File: src/rtl/udm_uart_rx.sv
// -----------------------------------------------------------------------------
// udm_uart_rx
// UART 8N1 receiver feeding the UDM debug bus master. The raw pin is
// synchronized, a falling edge seen while idle starts a frame, the start bit is
// confirmed at its centre, and data/stop bits are sampled at their centres.
// The bit period is a runtime input, latched once per frame at start detect.
//
// Ports:
//   clk_i          system clock
//   arst_i         asynchronous reset, active-high
//   rx_i           raw serial line (idle high, asynchronous to clk_i)
//   bitperiod_i    clock cycles per bit (clamped up to MIN_BITPERIOD)
//   rx_data_o      last correctly received byte
//   rx_done_tick_o one-cycle strobe, rx_data_o valid on it
//   frame_err_o    one-cycle strobe on a bad (low) stop bit
//   busy_o         high while a frame is in progress
// -----------------------------------------------------------------------------
module udm_uart_rx #(
  parameter int unsigned MIN_BITPERIOD = 8
) (
  input  logic        clk_i,
  input  logic        arst_i,
  input  logic        rx_i,
  input  logic [31:0] bitperiod_i,
  output logic [7:0]  rx_data_o,
  output logic        rx_done_tick_o,
  output logic        frame_err_o,
  output logic        busy_o
);

  localparam logic [31:0] MIN_BP = 32'(MIN_BITPERIOD);

  typedef enum logic [1:0] {
    IDLE  = 2'd0,
    START = 2'd1,
    DATA  = 2'd2,
    STOP  = 2'd3
  } state_t;

  state_t      state_q;
  logic        rx_meta_q;
  logic        rx_s_q;
  logic        rx_s_d_q;
  logic [31:0] bp_q;
  logic [31:0] cnt_q;
  logic [2:0]  idx_q;
  logic [7:0]  shift_q;
  logic [7:0]  data_q;
  logic        tick_q;
  logic        err_q;

  logic [31:0] bp_d;
  logic        start_det;
  logic        half_done;
  logic        bit_done;

  function automatic logic [31:0] clamp_bp(input logic [31:0] v);
    return (v < MIN_BP) ? MIN_BP : v;
  endfunction

  assign bp_d      = clamp_bp(bitperiod_i);
  // Falling edge only: a line parked low never looks like a fresh start.
  assign start_det = (state_q == IDLE) && rx_s_d_q && !rx_s_q;
  assign half_done = (cnt_q == ((bp_q >> 1) - 32'd1));
  assign bit_done  = (cnt_q == (bp_q - 32'd1));

  always_ff @(posedge clk_i or posedge arst_i) begin
    if (arst_i) begin
      state_q   <= IDLE;
      rx_meta_q <= 1'b1;
      rx_s_q    <= 1'b1;
      rx_s_d_q  <= 1'b1;
      bp_q      <= MIN_BP;
      cnt_q     <= 32'd0;
      idx_q     <= 3'd0;
      shift_q   <= 8'h00;
      data_q    <= 8'h00;
      tick_q    <= 1'b0;
      err_q     <= 1'b0;
    end else begin
      rx_meta_q <= rx_i;
      rx_s_q    <= rx_meta_q;
      rx_s_d_q  <= rx_s_q;
      tick_q    <= 1'b0;
      err_q     <= 1'b0;

      case (state_q)
        IDLE: begin
          if (start_det) begin
            bp_q    <= bp_d;
            cnt_q   <= 32'd0;
            idx_q   <= 3'd0;
            state_q <= START;
          end
        end

        START: begin
          if (half_done) begin
            cnt_q   <= 32'd0;
            // Line back high at mid start bit means it was a glitch.
            state_q <= rx_s_q ? IDLE : DATA;
          end else begin
            cnt_q <= cnt_q + 32'd1;
          end
        end

        DATA: begin
          if (bit_done) begin
            cnt_q   <= 32'd0;
            shift_q <= {rx_s_q, shift_q[7:1]};
            if (idx_q == 3'd7) begin
              state_q <= STOP;
            end else begin
              idx_q <= idx_q + 3'd1;
            end
          end else begin
            cnt_q <= cnt_q + 32'd1;
          end
        end

        STOP: begin
          if (bit_done) begin
            cnt_q   <= 32'd0;
            // Returning to IDLE at mid stop bit leaves half a bit of slack
            // for a back-to-back start edge.
            state_q <= IDLE;
            if (rx_s_q) begin
              data_q <= shift_q;
              tick_q <= 1'b1;
            end else begin
              err_q <= 1'b1;
            end
          end else begin
            cnt_q <= cnt_q + 32'd1;
          end
        end

        default: state_q <= IDLE;
      endcase
    end
  end

  assign rx_data_o      = data_q;
  assign rx_done_tick_o = tick_q;
  assign frame_err_o    = err_q;
  assign busy_o         = (state_q != IDLE);

endmodule

File: config.mk
export PLATFORM = ihp-sg13g2
export DESIGN_NAME = udm_uart_rx
export DESIGN_NICKNAME = d
export VERILOG_FILES = /design/src/rtl/udm_uart_rx.sv
export SDC_FILE = /design/constraint.sdc
export NUM_CORES = 1
export LEC_CHECK = 0
export BUFFER_PORTS_ARGS = -buffer_cell sg13g2_buf_4
export CORE_ASPECT_RATIO = 0.9
export CORE_MARGIN = 18
export CORE_UTILIZATION = 60
export DETAILED_ROUTE_END_ITERATION = 7
export PLACE_DENSITY = 0.81
export SLEW_MARGIN = 20
export SYNTH_ARGS = -nofsm -noshare
export SYNTH_HDL_FRONTEND = slang
export SYNTH_SLANG_ARGS = --single-unit
File: constraint.sdc
create_clock -name clk_i -period 2.5 [get_ports clk_i]
set_input_delay 0.5 -clock clk_i [delete_from_list [all_inputs] [get_ports clk_i]]
set_output_delay 0.5 -clock clk_i [all_outputs]
set_load 0.1 [all_outputs]
# Yosys cells after proc, flatten, opt, wreduce, memory -nomap -nowiden
# Index checks and enable logic that the tools add are counted.
# op_classes
n_addsub	4
n_reduce_logical	12
eq_ne	12
n_mux	22
order_cmp	1
# op_table
op	n
32-bit 2-to-1 mux	4
32-bit one-hot mux with 3 select lines	1
32-bit == test	2
32-bit by 1-bit adder with 32-bit output (second input constant)	1
32-bit by 4-bit < comparator with 1-bit output (second input constant)	1
31-bit by 1-bit subtractor with 32-bit output (second input constant)	1
32-bit by 1-bit subtractor with 32-bit output (second input constant)	1
2-bit 2-to-1 mux	6
2-bit inequality test (second input constant)	6
3-bit 2-to-1 mux	3
2-bit one-hot mux with 4 select lines	1
1-bit 2-to-1 mux	6
3-bit one-hot mux with 2 select lines	1
5-bit AND reduction	1
2-bit == test (second input constant)	2
2-bit AND reduction	2
4-bit AND reduction	1
2-bit nonzero test	2
3-bit by 1-bit adder with 3-bit output (second input constant)	1
3-bit == test (second input constant)	1
3-bit AND reduction	1
2-bit by 1-bit == test with 1-bit output (second input constant)	1
1-bit logical AND	2
2-bit logical NOT	1
other kinds (2)	2
# word_totals
register_bits	90
inputBits	35
elab_cells	62
out_inout_bits	11

# Logic depth before layout (Yosys ltp)
# Gate-level depths: netlist (run 1).
# logic_depth
depth_word	5
mapped_depth	15
depth_no_buf	9

# Worst setup path before layout (run 1)
# No wires, ideal clock.
# synth_timing
path_type	flip-flop to flip-flop
start	register bp_q[6]
end	register data_q[0], in the netlist rx_data_o[0]
slack_ns	0.567
setup_time_ns	0.126
path_stages_with_launch	15
required_time_ns	2.374
synth_period_minus_slack_ns	1.933
path_buffers	5
arrival_ns	1.807
path_cell_list	dfrbpq_1 > buf_8 > or4_1 > nand3b_1 > buf_4 > buf_8 > nor4_2 > xnor2_1 > nand2_2 > nor4_2 > nand4_1 > buf_4 > nor3_2 > buf_8 > mux2_1
# synth_via
elab_chain_len	3
# synth_rtl
item	line	source
start, declared	44	logic [31:0] bp_q;
start signal, assigned	90	bp_q <= bp_d;
32-bit by 1-bit subtractor with 32-bit output	65	assign bit_done = (cnt_q == (bp_q - 32'd1));
32-bit == test	65	
3-bit AND reduction (no line)	n/a	
end signal, assigned	128	data_q <= shift_q;
end, declared	48	logic [7:0] data_q;
# No other way between the ends.
# A chain may end at the register's enable or synchronous reset.

# Final worst setup path (run 1)
# layout_timing
start	register bp_q[14]
end	register shift_q[0]
# layout_via
elab_chain_len	3
# layout_rtl
item	line	source
32-bit by 1-bit subtractor with 32-bit output	65	
32-bit == test	65	
2-bit AND reduction (no line)	n/a	
end signal, assigned	110	shift_q <= {rx_s_q, shift_q[7:1]};
end, declared	47	logic [7:0] shift_q;
# No other way between the ends.

==> metrics, run 1 <==
Critical Path Most Common Cell=buf_1; endpoint of the worst-slack reg-to-reg timing path=shift_q[0]$_DFFE_PP0P_; worst-case vdd ir drop=5.84 mV; busiest layer in global routing=Metal2; RSZ-0062 raised after global routing=false; Top Ports=46; Total Nets Final=823; Cell variety after synth=36; initial antenna violation count=0; Period minus WS final=2.32 ns; HP Start=rx_meta_q$_DFF_PP1_; leakage dissipation=0.469 uW; cells along the critical path=or4_1 -> or3_1 -> nor3_2 -> xor2_1 -> and3_1 -> or2_1 -> nand4_1 -> buf_1 -> nand2b_1 -> buf_1 -> mux2_1; Residual DRC=0; class of the tightest hold or removal check=reg2reg; final WL=22.6 mm; cell family contributing the most delay on the critical path=simple AND/OR/NAND/NOR gates; top cells by area in the synthesized netlist=dfrbpq_1 38%, mux2_1 8.3%, xnor2_1 6.7%; library cell contributing the largest single delay on the critical path=or4_1; Worst Path Class, Setup=reg2reg; complex-gate fraction of the synthesized area=0.0573; stage delay of the slowest cell on the critical path=0.31 ns; detailed placer's ending HPWL=17.2 mm; violations in the final reports=max-fanout violations; post-synth design cell area=11,500 sq um; total of warnings raised by yosys=1; power density of the placed cells=402 nW/um^2; Post-Route Utilization=0.676; proportion of synthesized chip area in sequential cells=0.382; required time worst endpoint=2.67 ns; Metal3 Track Usage GR=0.154; Metal4 Resource Use GR=0.00383; share of cell area taken by muxes after synthesis=0.0866; GRT Metal2 Usage=0.261; height of the die=168 um; area fraction of the dominant cell type after synthesis=0.382; average via count per standard cell=6.88; maximum achievable frequency=430 MHz; Max H-tree Level=4; simple-gate share of the synthesized area=0.272; Tapcells=0; type of element launching the critical path=register; hold worst-path end=rx_s_q$_DFF_PP1_; fraction of synthesized cell area in xor and xnor cells=0.112; beginning of the worst register-to-register path=bp_q[14]$_DFFE_PP0P_; post-route fraction of the period consumed by the critical path=0.930; number of clock buffers inserted by TritonCTS=17; TritonCTS clock tree=built; row cnt=34; most repeated cell in the gate-level netlist after synthesis=dfrbpq_1; clock latency reported for the late side of the worst-skew pair=0.30 ns; critical path arrival=2.50 ns; Reg clk slew, reported paths=0.03 ns; vias in the first global route=5,468; cell at the root of the clock tree=buf_8; max-slew violation count=0; number of hold violations in the final report=0; global-route wire length before repair=36.3 mm; Avg WL per Cell=28.5 um; total routing resource utilization after global routing=0.101; Mapped Nets=761; number of violations of the max-capacitance limit=0; number of port buffers=45; Chip Width=182 um; Rel. slew slack=0.841; Worst Hold Depth=0; register bit count reported by yosys=90; internal reg-to-reg setup slack=0.18 ns; critical path buffer and inverter count=2; post-synthesis area per instance=15.9 sq um; antenna-violating nets left=0; total via count after detailed routing=5,446; number of max-fanout violations in the final report=1; measured slew at the worst slew-check pin=0.398 ns; synth-to-layout area growth=9.82%; critical path capture point type=register; full die area=30,500 sq um; Initial DRT Pass Iterations=5; largest clock skew in the final design=0.0122 ns; Sinks on Clock Net=90; outcome=complete, but fails checks; cell count after synthesis=726; core area=18,800 sq um; Max Fanout on Critical Path=8; cell taking the most area after synthesis=dfrbpq_1; count of final setup violators=0; most common flop cell mapped by yosys=dfrbpq_1; Clock Path Buffers=2; maximum number of pins on one net before global-route repair=17; list of most frequent post-synthesis cells=90 x dfrbpq_1, 71 x nor2_1, 53 x mux2_1, 53 x xnor2_1, 37 x buf_1; worst-case reg-to-reg path depth=11; 1st-iter DRT viols=457; routability congestion estimate=0.516; post-route setup TNS=0 ns; Initial Util=0.616; combinational family with the most area after synthesis=simple AND/OR/NAND/NOR gates; leftover overflow at the end of global routing=0; diode insertion count for antenna repair=0; # fillers=842; fraction of layout cells with a size suffix above 1=0.111
[timing repair]
item,CTS,global route
setup endpoints to repair,0,41
hold buffers,0,0
setup buffers,0,9
gates resized for setup,0,2
[cell type report]
| cell class | instances | area, sq um | share of cell area |
|---|---|---|---|
| clock buffers | 17 | 749 | 0.0591 |
| repair buffers | 115 | 1210 | 0.0953 |
| inverters | 34 | 185 | 0.0146 |
| clock inverters | 6 | 32.7 | 0.00258 |
| multi-input cells | 530 | 6100 | 0.481 |
| flip-flops and latches | 90 | 4410 | 0.348 |
[metrics by stage]
stage / cell area [sq um] / hold slack [ns] / instances / power [uW] / setup slack, ns
2_1_floorplan: 11500 / 0.184 / 726 / 3400 / 0.237
3_3_place_gp: 11800 / 0.186 / 760 / 3580 / 0.165
3_5_place_dp: 11800 / 0.200 / 760 / 3630 / 0.0932
4_1_cts: 12600 / 0.225 / 783 / 5090 / 0.0605
5_1_grt: 12700 / 0.221 / 792 / 5320 / 0.00523
6_report: 12700 / 0.213 / 792 / 5100 / 0.176
[flip-flops by register name (all words and copies together) (netlist names)]
register	count
rx_data_o	8
cnt_q	32
rx_meta_q	1
state_q	2
rx_s_q	1
shift_q	8
rx_s_d_q	1
rx_done_tick_o	1
bp_q	32
idx_q	3
frame_err_o	1
[routing by layer]
metal / part of all wire / wire length [um]
Metal5: 0.0013 / 29
Metal3: 0.43 / 9810
Metal4: 0.064 / 1450
Metal2: 0.50 / 11300
[cells in the final DEF (no fill, tap or decap), types with 9 or more instances in the layout]
| cell | count |
|---|---|
| dfrbpq_1 | 90 |
| or4_1 | 10 |
| xor2_1 | 36 |
| buf_16 | 16 |
| nand2b_1 | 19 |
| nand2_1 | 30 |
| nand3_1 | 35 |
| o21ai_1 | 18 |
| inv_1 | 40 |
| nand4_1 | 18 |
| buf_1 | 59 |
| or2_1 | 11 |
| a21oi_1 | 24 |
| nor2_1 | 71 |
| nor3_1 | 27 |
| buf_4 | 50 |
| and2_1 | 10 |
| nor4_2 | 9 |
| a22oi_1 | 17 |
| and4_1 | 12 |
| nor4_1 | 20 |
| nor2b_1 | 21 |
| mux2_1 | 53 |
| xnor2_1 | 53 |
[logic make-up (layout without fill, tap and decap cells)]
kind of cell / after synthesis / in the layout
AOI/OAI and AO/OA: 66 / 66
DFF: 90 / 90
xor gates and xnor gates: 89 / 89
buffers and inverters: 106 / 172
muxes: 54 / 54
and+or+nand+nor: 321 / 321
[report_power, final]
group	switching, uW	total (uW)	internal [uW]
registers	177	2420	2240
logic	707	1260	557
clock network	455	1420	964
total	1340	5100	3760
[how the worst max path moves through the flow]
stage          cells after the start  slack [ns]                endpoint                  from
5_1_grt                           14       0.005   cnt_q[25]$_DFFE_PP0P_   bp_q[5]$_DFFE_PP0P_
3_3_place_gp                      13        0.16   cnt_q[10]$_DFFE_PP0P_   bp_q[5]$_DFFE_PP0P_
3_5_place_dp                      12        0.09   cnt_q[14]$_DFFE_PP0P_   bp_q[6]$_DFFE_PP0P_
2_1_floorplan                      1        0.24     bp_q[0]$_DFFE_PP0P_                arst_i
6_report                          11        0.18  shift_q[0]$_DFFE_PP0P_  bp_q[14]$_DFFE_PP0P_
4_1_cts                           12        0.06    cnt_q[8]$_DFFE_PP0P_  bp_q[15]$_DFFE_PP0P_
[worst reg2reg max path: stages, from the launching register on]
cell and delay, ns:
dfrbpq_1 0.23, or4_1 0.31, or3_1 0.25, nor3_2 0.22
xor2_1 0.17, and3_1 0.15, or2_1 0.08, nand4_1 0.18
buf_1 0.12, nand2b_1 0.08, buf_1 0.21, mux2_1 0.20
No activity file was read; power rests on OpenSTA's default activity.
==> run 2, diff against run 1 <==
Settings changed: CELL_PAD_IN_SITES_DETAIL_PLACEMENT from default to 1, CELL_PAD_IN_SITES_GLOBAL_PLACEMENT from default to 1, CORE_UTILIZATION 60 to 53, PLACE_DENSITY 0.81 to default, PLACE_DENSITY_LB_ADDON from default to 0.1.
Clock period 2.5 ns to 2.8 ns, I/O delays scaled along.
==> run 2 against run 1 <==
The flow still finishes with violations (max-fanout violations). Utilization decreased by 8.0 points. Sequential share of layout area increased by 0.29 points. Combinational power decreased by 15%. Largest cell class unchanged. Highest routed layer unchanged. Critical endpoint is now cnt_q[15]$_DFFE_PP0P_. First-iteration DRC count decreased by 27%. Die area increased by 10%.
==> metrics, run 2 (synthesized netlist as in run 1, its figures left out) <==
post-route fraction of the period consumed by the critical path=0.934 (+0.00432); number of port buffers=45 (unchanged); Tapcells=0 (unchanged); Total Nets Final=811 (-1.5%); Residual DRC=0 (unchanged); TritonCTS clock tree=built; commonest non-fill, non-tap cell in the layout=dfrbpq_1; Period minus WS final=2.62 ns (+0.291 ns); Switching Fraction=0.262 (-0.000673); Chip Width=192 um (+5.1%); cell at the root of the clock tree=buf_8; number of hold violations in the final report=0 (unchanged); measured slew at the worst slew-check pin=0.369 ns (-0.0287 ns); antenna-violating nets left=0 (unchanged); Initial Util=0.547 (-0.0684); cells along the critical path=or4_1 -> nand2b_2 -> buf_1 -> nor4_2 -> xnor2_1 -> nand3_1 -> a221oi_1 -> nand3_1 -> a22oi_1 -> buf_1 -> buf_1 -> nor2_1; Avg WL per Cell=31.2 um (+9.1%); overall power consumption=4530 uW (-11%); portion of total power attributed to the clock network=0.280 (+0.002); critical path buffer and inverter count=3 (+1); number of violations of the max-capacitance limit=0 (unchanged); maximum achievable frequency=382 MHz (-11%); Initial DRT Pass Iterations=4 (-1); critical path capture point type=register; clock latency reported for the late side of the worst-skew pair=0.30 ns (about the same); setup slack after layout=0.184 ns (+0.00896 ns); total routing resource utilization after global routing=0.0998 (-0.00169); number of max-fanout violations in the final report=1 (unchanged); largest clock skew in the final design=0.00608 ns (-0.00615 ns); part of the power in registers=0.485 (+0.011); average via count per standard cell=6.73 (-2.1%); Max H-tree Level=4 (unchanged); Top Ports=46 (unchanged); leakage dissipation=0.534 uW (+14%); row cnt=36 (+5.9%); global-route wire length before repair=38.6 mm (+6.1%); max-slew violation count=0 (unchanged); leftover overflow at the end of global routing=0 (unchanged); type of element launching the critical path=register; worst hold slack after final layout=0.193 ns (-0.0208 ns); 1st-iter DRT viols=332 (-27%); full die area=33,700 sq um (+10%); critical path arrival=2.79 ns (+0.29 ns); Clock Path Buffers=2 (unchanged); stage delay of the slowest cell on the critical path=0.28 ns (-0.03 ns); detailed placer's ending HPWL=19.3 mm (+12%); Sinks on Clock Net=90 (unchanged); diode insertion count for antenna repair=0 (unchanged); internal reg-to-reg setup slack=0.18 ns (about the same); leading cell types in the layout, fill and taps excluded=90 x dfrbpq_1, 71 x nor2_1, 54 x buf_1; outcome=complete, but fails checks; vias in the first global route=5,622 (+2.8%); routability congestion estimate=0.492 (-4.8%); combinational group share of total power=0.235 (-0.013); library cell contributing the largest single delay on the critical path=or4_1; violations in the final reports=max-fanout violations; count of final setup violators=0 (unchanged); fraction of layout cells with a size suffix above 1=0.105 (-0.00598); power density of the placed cells=361 nW/um^2 (-10%); maximum number of pins on one net before global-route repair=17 (unchanged); Rel. slew slack=0.853 (+0.0114); synth-to-layout area growth=8.91%; Max Fanout on Critical Path=8 (unchanged); final WL=24.3 mm (+7.5%); total via count after detailed routing=5,250 (-3.6%); switching power total=1190 uW (-11%); Worst Path Class, Setup=reg2reg; core area=21,100 sq um (+13%); initial antenna violation count=0 (unchanged); post-route setup TNS=0 ns (unchanged); Post-Route Utilization=0.596 (-0.0801); Setup Slack @ Placement=0.0838 ns (-0.00936 ns); worst-case vdd ir drop=13.1 mV (+120%); Reg clk slew, reported paths=0.03 ns (about the same); number of clock buffers inserted by TritonCTS=17 (unchanged); registers with the most flip-flops=bp_q: 32 flops, cnt_q: 32 flops; cell family contributing the most delay on the critical path=simple AND/OR/NAND/NOR gates; required time worst endpoint=2.98 ns (+0.31 ns); cell internal pwr=3350 uW (-11%); height of the die=176 um (+5.0%); Critical Path Most Common Cell=buf_1; class of the tightest hold or removal check=reg2reg
[run 2: cell types whose count changed in the layout (fill, tap and decap cells not counted), sizes merged]
| cell | delta |
|---|---|
| buf | -12 |
[run 2: layout make-up]
type	instances	area (sq um)
Clock inverter	6	32.7
Sequential cell	90	4410
Fill cell	1366	8520
Timing Repair Buffer	103	1090
Inverter	34	185
Multi-Input combinational cell	530	6110
Clock buffer	17	749
[run 2: worst paths after layout]
| check | cells past startpoint | to | startpoint |
|---|---|---|---|
| max | 12 | cnt_q[15]$_DFFE_PP0P_ | bp_q[7]$_DFFE_PP0P_ |
| min | 0 | rx_s_q$_DFF_PP1_ | rx_meta_q$_DFF_PP1_ |
| max reg2reg | 12 | cnt_q[15]$_DFFE_PP0P_ | bp_q[7]$_DFFE_PP0P_ |
| min reg2reg | 0 | rx_s_q$_DFF_PP1_ | rx_meta_q$_DFF_PP1_ |
| max in group asynchronous | 4 | cnt_q[7]$_DFFE_PP0P_ | arst_i |
| min in group asynchronous | 2 | shift_q[0]$_DFFE_PP0P_ | arst_i |
[run 2: timing repair]
item / 4_1_cts / 5_1_grt
hold buffers: 0 / 0
resized for setup: 0 / 2
setup buffers: 0 / 6
endpoints found under the setup margin: 0 / 23
[run 2: per-layer routing]
| metal | vias to the layer above | wire (um) | GRT usage |
|---|---|---|---|
| Metal1 | 2666 | - | - |
| Metal2 | 2449 | 12500 | 0.245 |
| Metal3 | 133 | 10700 | 0.160 |
| Metal4 | 2 | 1000 | 0.00317 |
| Metal5 | - | 20 | 0 |
[run 2: power groups by stage]
| stage | Clock, uW | Combinational [uW] | Sequential [uW] |
|---|---|---|---|
| finish | 1270 | 1070 | 2200 |
| global route | 1350 | 1190 | 2230 |
| CTS | 1300 | 1060 | 2200 |
| detailed placement | 0 | 1050 | 2210 |
| global placement | 0 | 1010 | 2200 |
| floorplan | 0 | 969 | 2070 |
[run 2: through the flow]
step / area, sq um / cells
final: 12600 / 780
after global routing: 12600 / 780
after CTS: 12500 / 774
after detailed placement: 11700 / 751
after global placement: 11700 / 751
after floorplan: 11500 / 726
==> run 3, diff against run 2 <==
Clock period 2.8 ns to 3.06 ns, I/O delays scaled along.
==> run 3 against run 2 <==
The flow still finishes with violations (max-fanout violations). Die area unchanged. Register-to-register slack gained 0.12 ns. Worst hold slack improved by 0.0019 ns. Via count down 1.5%. Cell count shrank 1.2%. Critical path type unchanged. Largest cell class unchanged.
==> metrics, run 3 (synthesized netlist as in run 1, its figures left out) <==
RSZ-0062 raised after global routing=false; registers with the most flip-flops=bp_q: 32 flops, cnt_q: 32 flops; detailed placer's ending HPWL=18.9 mm (-2.1%); number of hold violations in the final report=0 (unchanged); cells along the critical path=or4_1 -> nand3b_1 -> buf_1 -> nor3_2 -> xor2_1 -> and3_1 -> or2_1 -> nand4_1 -> buf_1 -> nor3_2 -> mux2_1; Residual DRC=0 (unchanged); HP Start=rx_meta_q$_DFF_PP1_; number of violations of the max-capacitance limit=0 (unchanged); leftover overflow at the end of global routing=0 (unchanged); Worst Path Class, Setup=reg2reg; Top Ports=46 (unchanged); Max H-tree Level=4 (unchanged); Initial DRT Pass Iterations=4 (unchanged); diode insertion count for antenna repair=0 (unchanged); TritonCTS clock tree=built; maximum achievable frequency=363 MHz (-5.1%); count of buffers added by post-CTS timing repair for setup=0 (unchanged); fraction of layout cells with a size suffix above 1=0.101 (-0.00396); total routing resource utilization after global routing=0.0983 (-0.00148); Reg clk slew, reported paths=0.03 ns (about the same); critical path capture point type=register; Tapcells=0 (unchanged); Max Fanout on Critical Path=8 (unchanged); number of port buffers=45 (unchanged); cell at the root of the clock tree=buf_8; largest clock skew in the final design=0.00882 ns (+0.00274 ns); power density of the placed cells=331 nW/um^2 (-8.2%); critical path arrival=2.93 ns (+0.14 ns); required time worst endpoint=3.24 ns (+0.26 ns); antenna-violating nets left=0 (unchanged); stage delay of the slowest cell on the critical path=0.36 ns (+0.08 ns); library cell contributing the largest single delay on the critical path=nor3_2; internal reg-to-reg setup slack=0.30 ns (+0.12 ns); total via count after detailed routing=5,171 (-1.5%); type of element launching the critical path=register; beginning of the worst register-to-register path=bp_q[7]$_DFFE_PP0P_; clock latency reported for the late side of the worst-skew pair=0.30 ns (about the same); row cnt=36 (unchanged); worst hold slack after final layout=0.194 ns (+0.00189 ns); full die area=33,700 sq um (unchanged); max-slew violation count=0 (unchanged); maximum number of pins on one net before global-route repair=17 (unchanged); post-cts repair resize count=0 (unchanged); 1st-iter DRT viols=328 (-1.2%); average via count per standard cell=6.71 (-0.36%); violations in the final reports=max-fanout violations; routability congestion estimate=0.497 (+1.1%); worst-case vdd ir drop=4.31 mV (-67%); post-route fraction of the period consumed by the critical path=0.901 (-0.0334); number of clock buffers inserted by TritonCTS=17 (unchanged); Total Nets Final=802 (-1.1%); Rel. slew slack=0.838 (-0.0151); Chip Width=192 um (unchanged); Clock Path Buffers=2 (unchanged); Period minus WS final=2.76 ns (+0.141 ns); class of the tightest hold or removal check=reg2reg; commonest non-fill, non-tap cell in the layout=dfrbpq_1; height of the die=176 um (unchanged); Post-Route Utilization=0.592 (-0.00439); vias in the first global route=5,573 (-0.87%); leakage dissipation=0.537 uW (+0.68%); outcome=complete, but fails checks; measured slew at the worst slew-check pin=0.407 ns (+0.0378 ns); core area=21,100 sq um (unchanged); initial antenna violation count=0 (unchanged); cell family contributing the most delay on the critical path=simple AND/OR/NAND/NOR gates; Initial Util=0.547 (unchanged); CTS Hold Bufs=0 (unchanged); launch point of the critical path=bp_q[7]$_DFFE_PP0P_; number of max-fanout violations in the final report=1 (unchanged); Avg WL per Cell=30.7 um (-1.3%); Sinks on Clock Net=90 (unchanged); synth-to-layout area growth=8.11%; critical path buffer and inverter count=2 (-1); count of final setup violators=0 (unchanged); global-route wire length before repair=38.0 mm (-1.5%); final WL=23.7 mm (-2.5%); post-route setup TNS=0 ns (unchanged); leading cell types in the layout, fill and taps excluded=90 x dfrbpq_1, 71 x nor2_1, 53 x mux2_1, 53 x xnor2_1, 48 x buf_1
run 3: cell type report:
cell class | count | area (sq um)
fillers | 1374 | 8610
multi-input cells | 530 | 6100
flip-flops and latches | 90 | 4410
repair buffers | 94 | 1010
clock buffers | 17 | 749
inverters | 34 | 185
clock inverters | 6 | 32.7
run 3: final timing paths:
| path | end | cells past startpoint |
|---|---|---|
| min in group asynchronous | shift_q[6]$_DFFE_PP0P_ | 3 |
| worst min-delay path | rx_s_q$_DFF_PP1_ | 0 |
| worst max-delay path | rx_data_o[0]$_DFFE_PP0P_ | 11 |
| worst max register to register | rx_data_o[0]$_DFFE_PP0P_ | 11 |
| worst min register to register | rx_s_q$_DFF_PP1_ | 0 |
| max in group asynchronous | bp_q[25]$_DFFE_PP0P_ | 5 |
run 3: power breakdown:
group	total [uW]	switching (uW)	internal, uW
clock network	1160	371	788
logic	950	513	437
registers	2020	191	1830
total	4130	1080	3060
run 3: metal layers:
metal / share of wire / global-route usage / vias to the layer above / routed length, um
Metal1: - / - / 2644 / -
Metal2: 0.52 / 0.246 / 2446 / 12400
Metal3: 0.45 / 0.156 / 79 / 10700
Metal4: 0.024 / 0.00172 / 2 / 574
Metal5: 0.00046 / 0 / - / 11
run 3: worst register-to-register path, stage delays in order, from the launching register on:
cell      delay (ns)
dfrbpq_1        0.24
or4_1           0.28
nand3b_1        0.33
buf_1           0.24
nor3_2          0.23
xor2_1          0.17
and3_1          0.15
or2_1           0.08
nand4_1         0.13
buf_1           0.17
nor3_2          0.37
mux2_1          0.25
run 3: per-stage QoR:
stage	total power (uW)	setup WS, ns	instance area [sq um]	std cells
finish	4130	0.304	12500	771
detailed placement	2970	0.367	11700	748
CTS	4150	0.356	12500	771
floorplan	2780	0.685	11500	726
global route	4340	0.136	12500	771
global placement	2930	0.472	11700	748
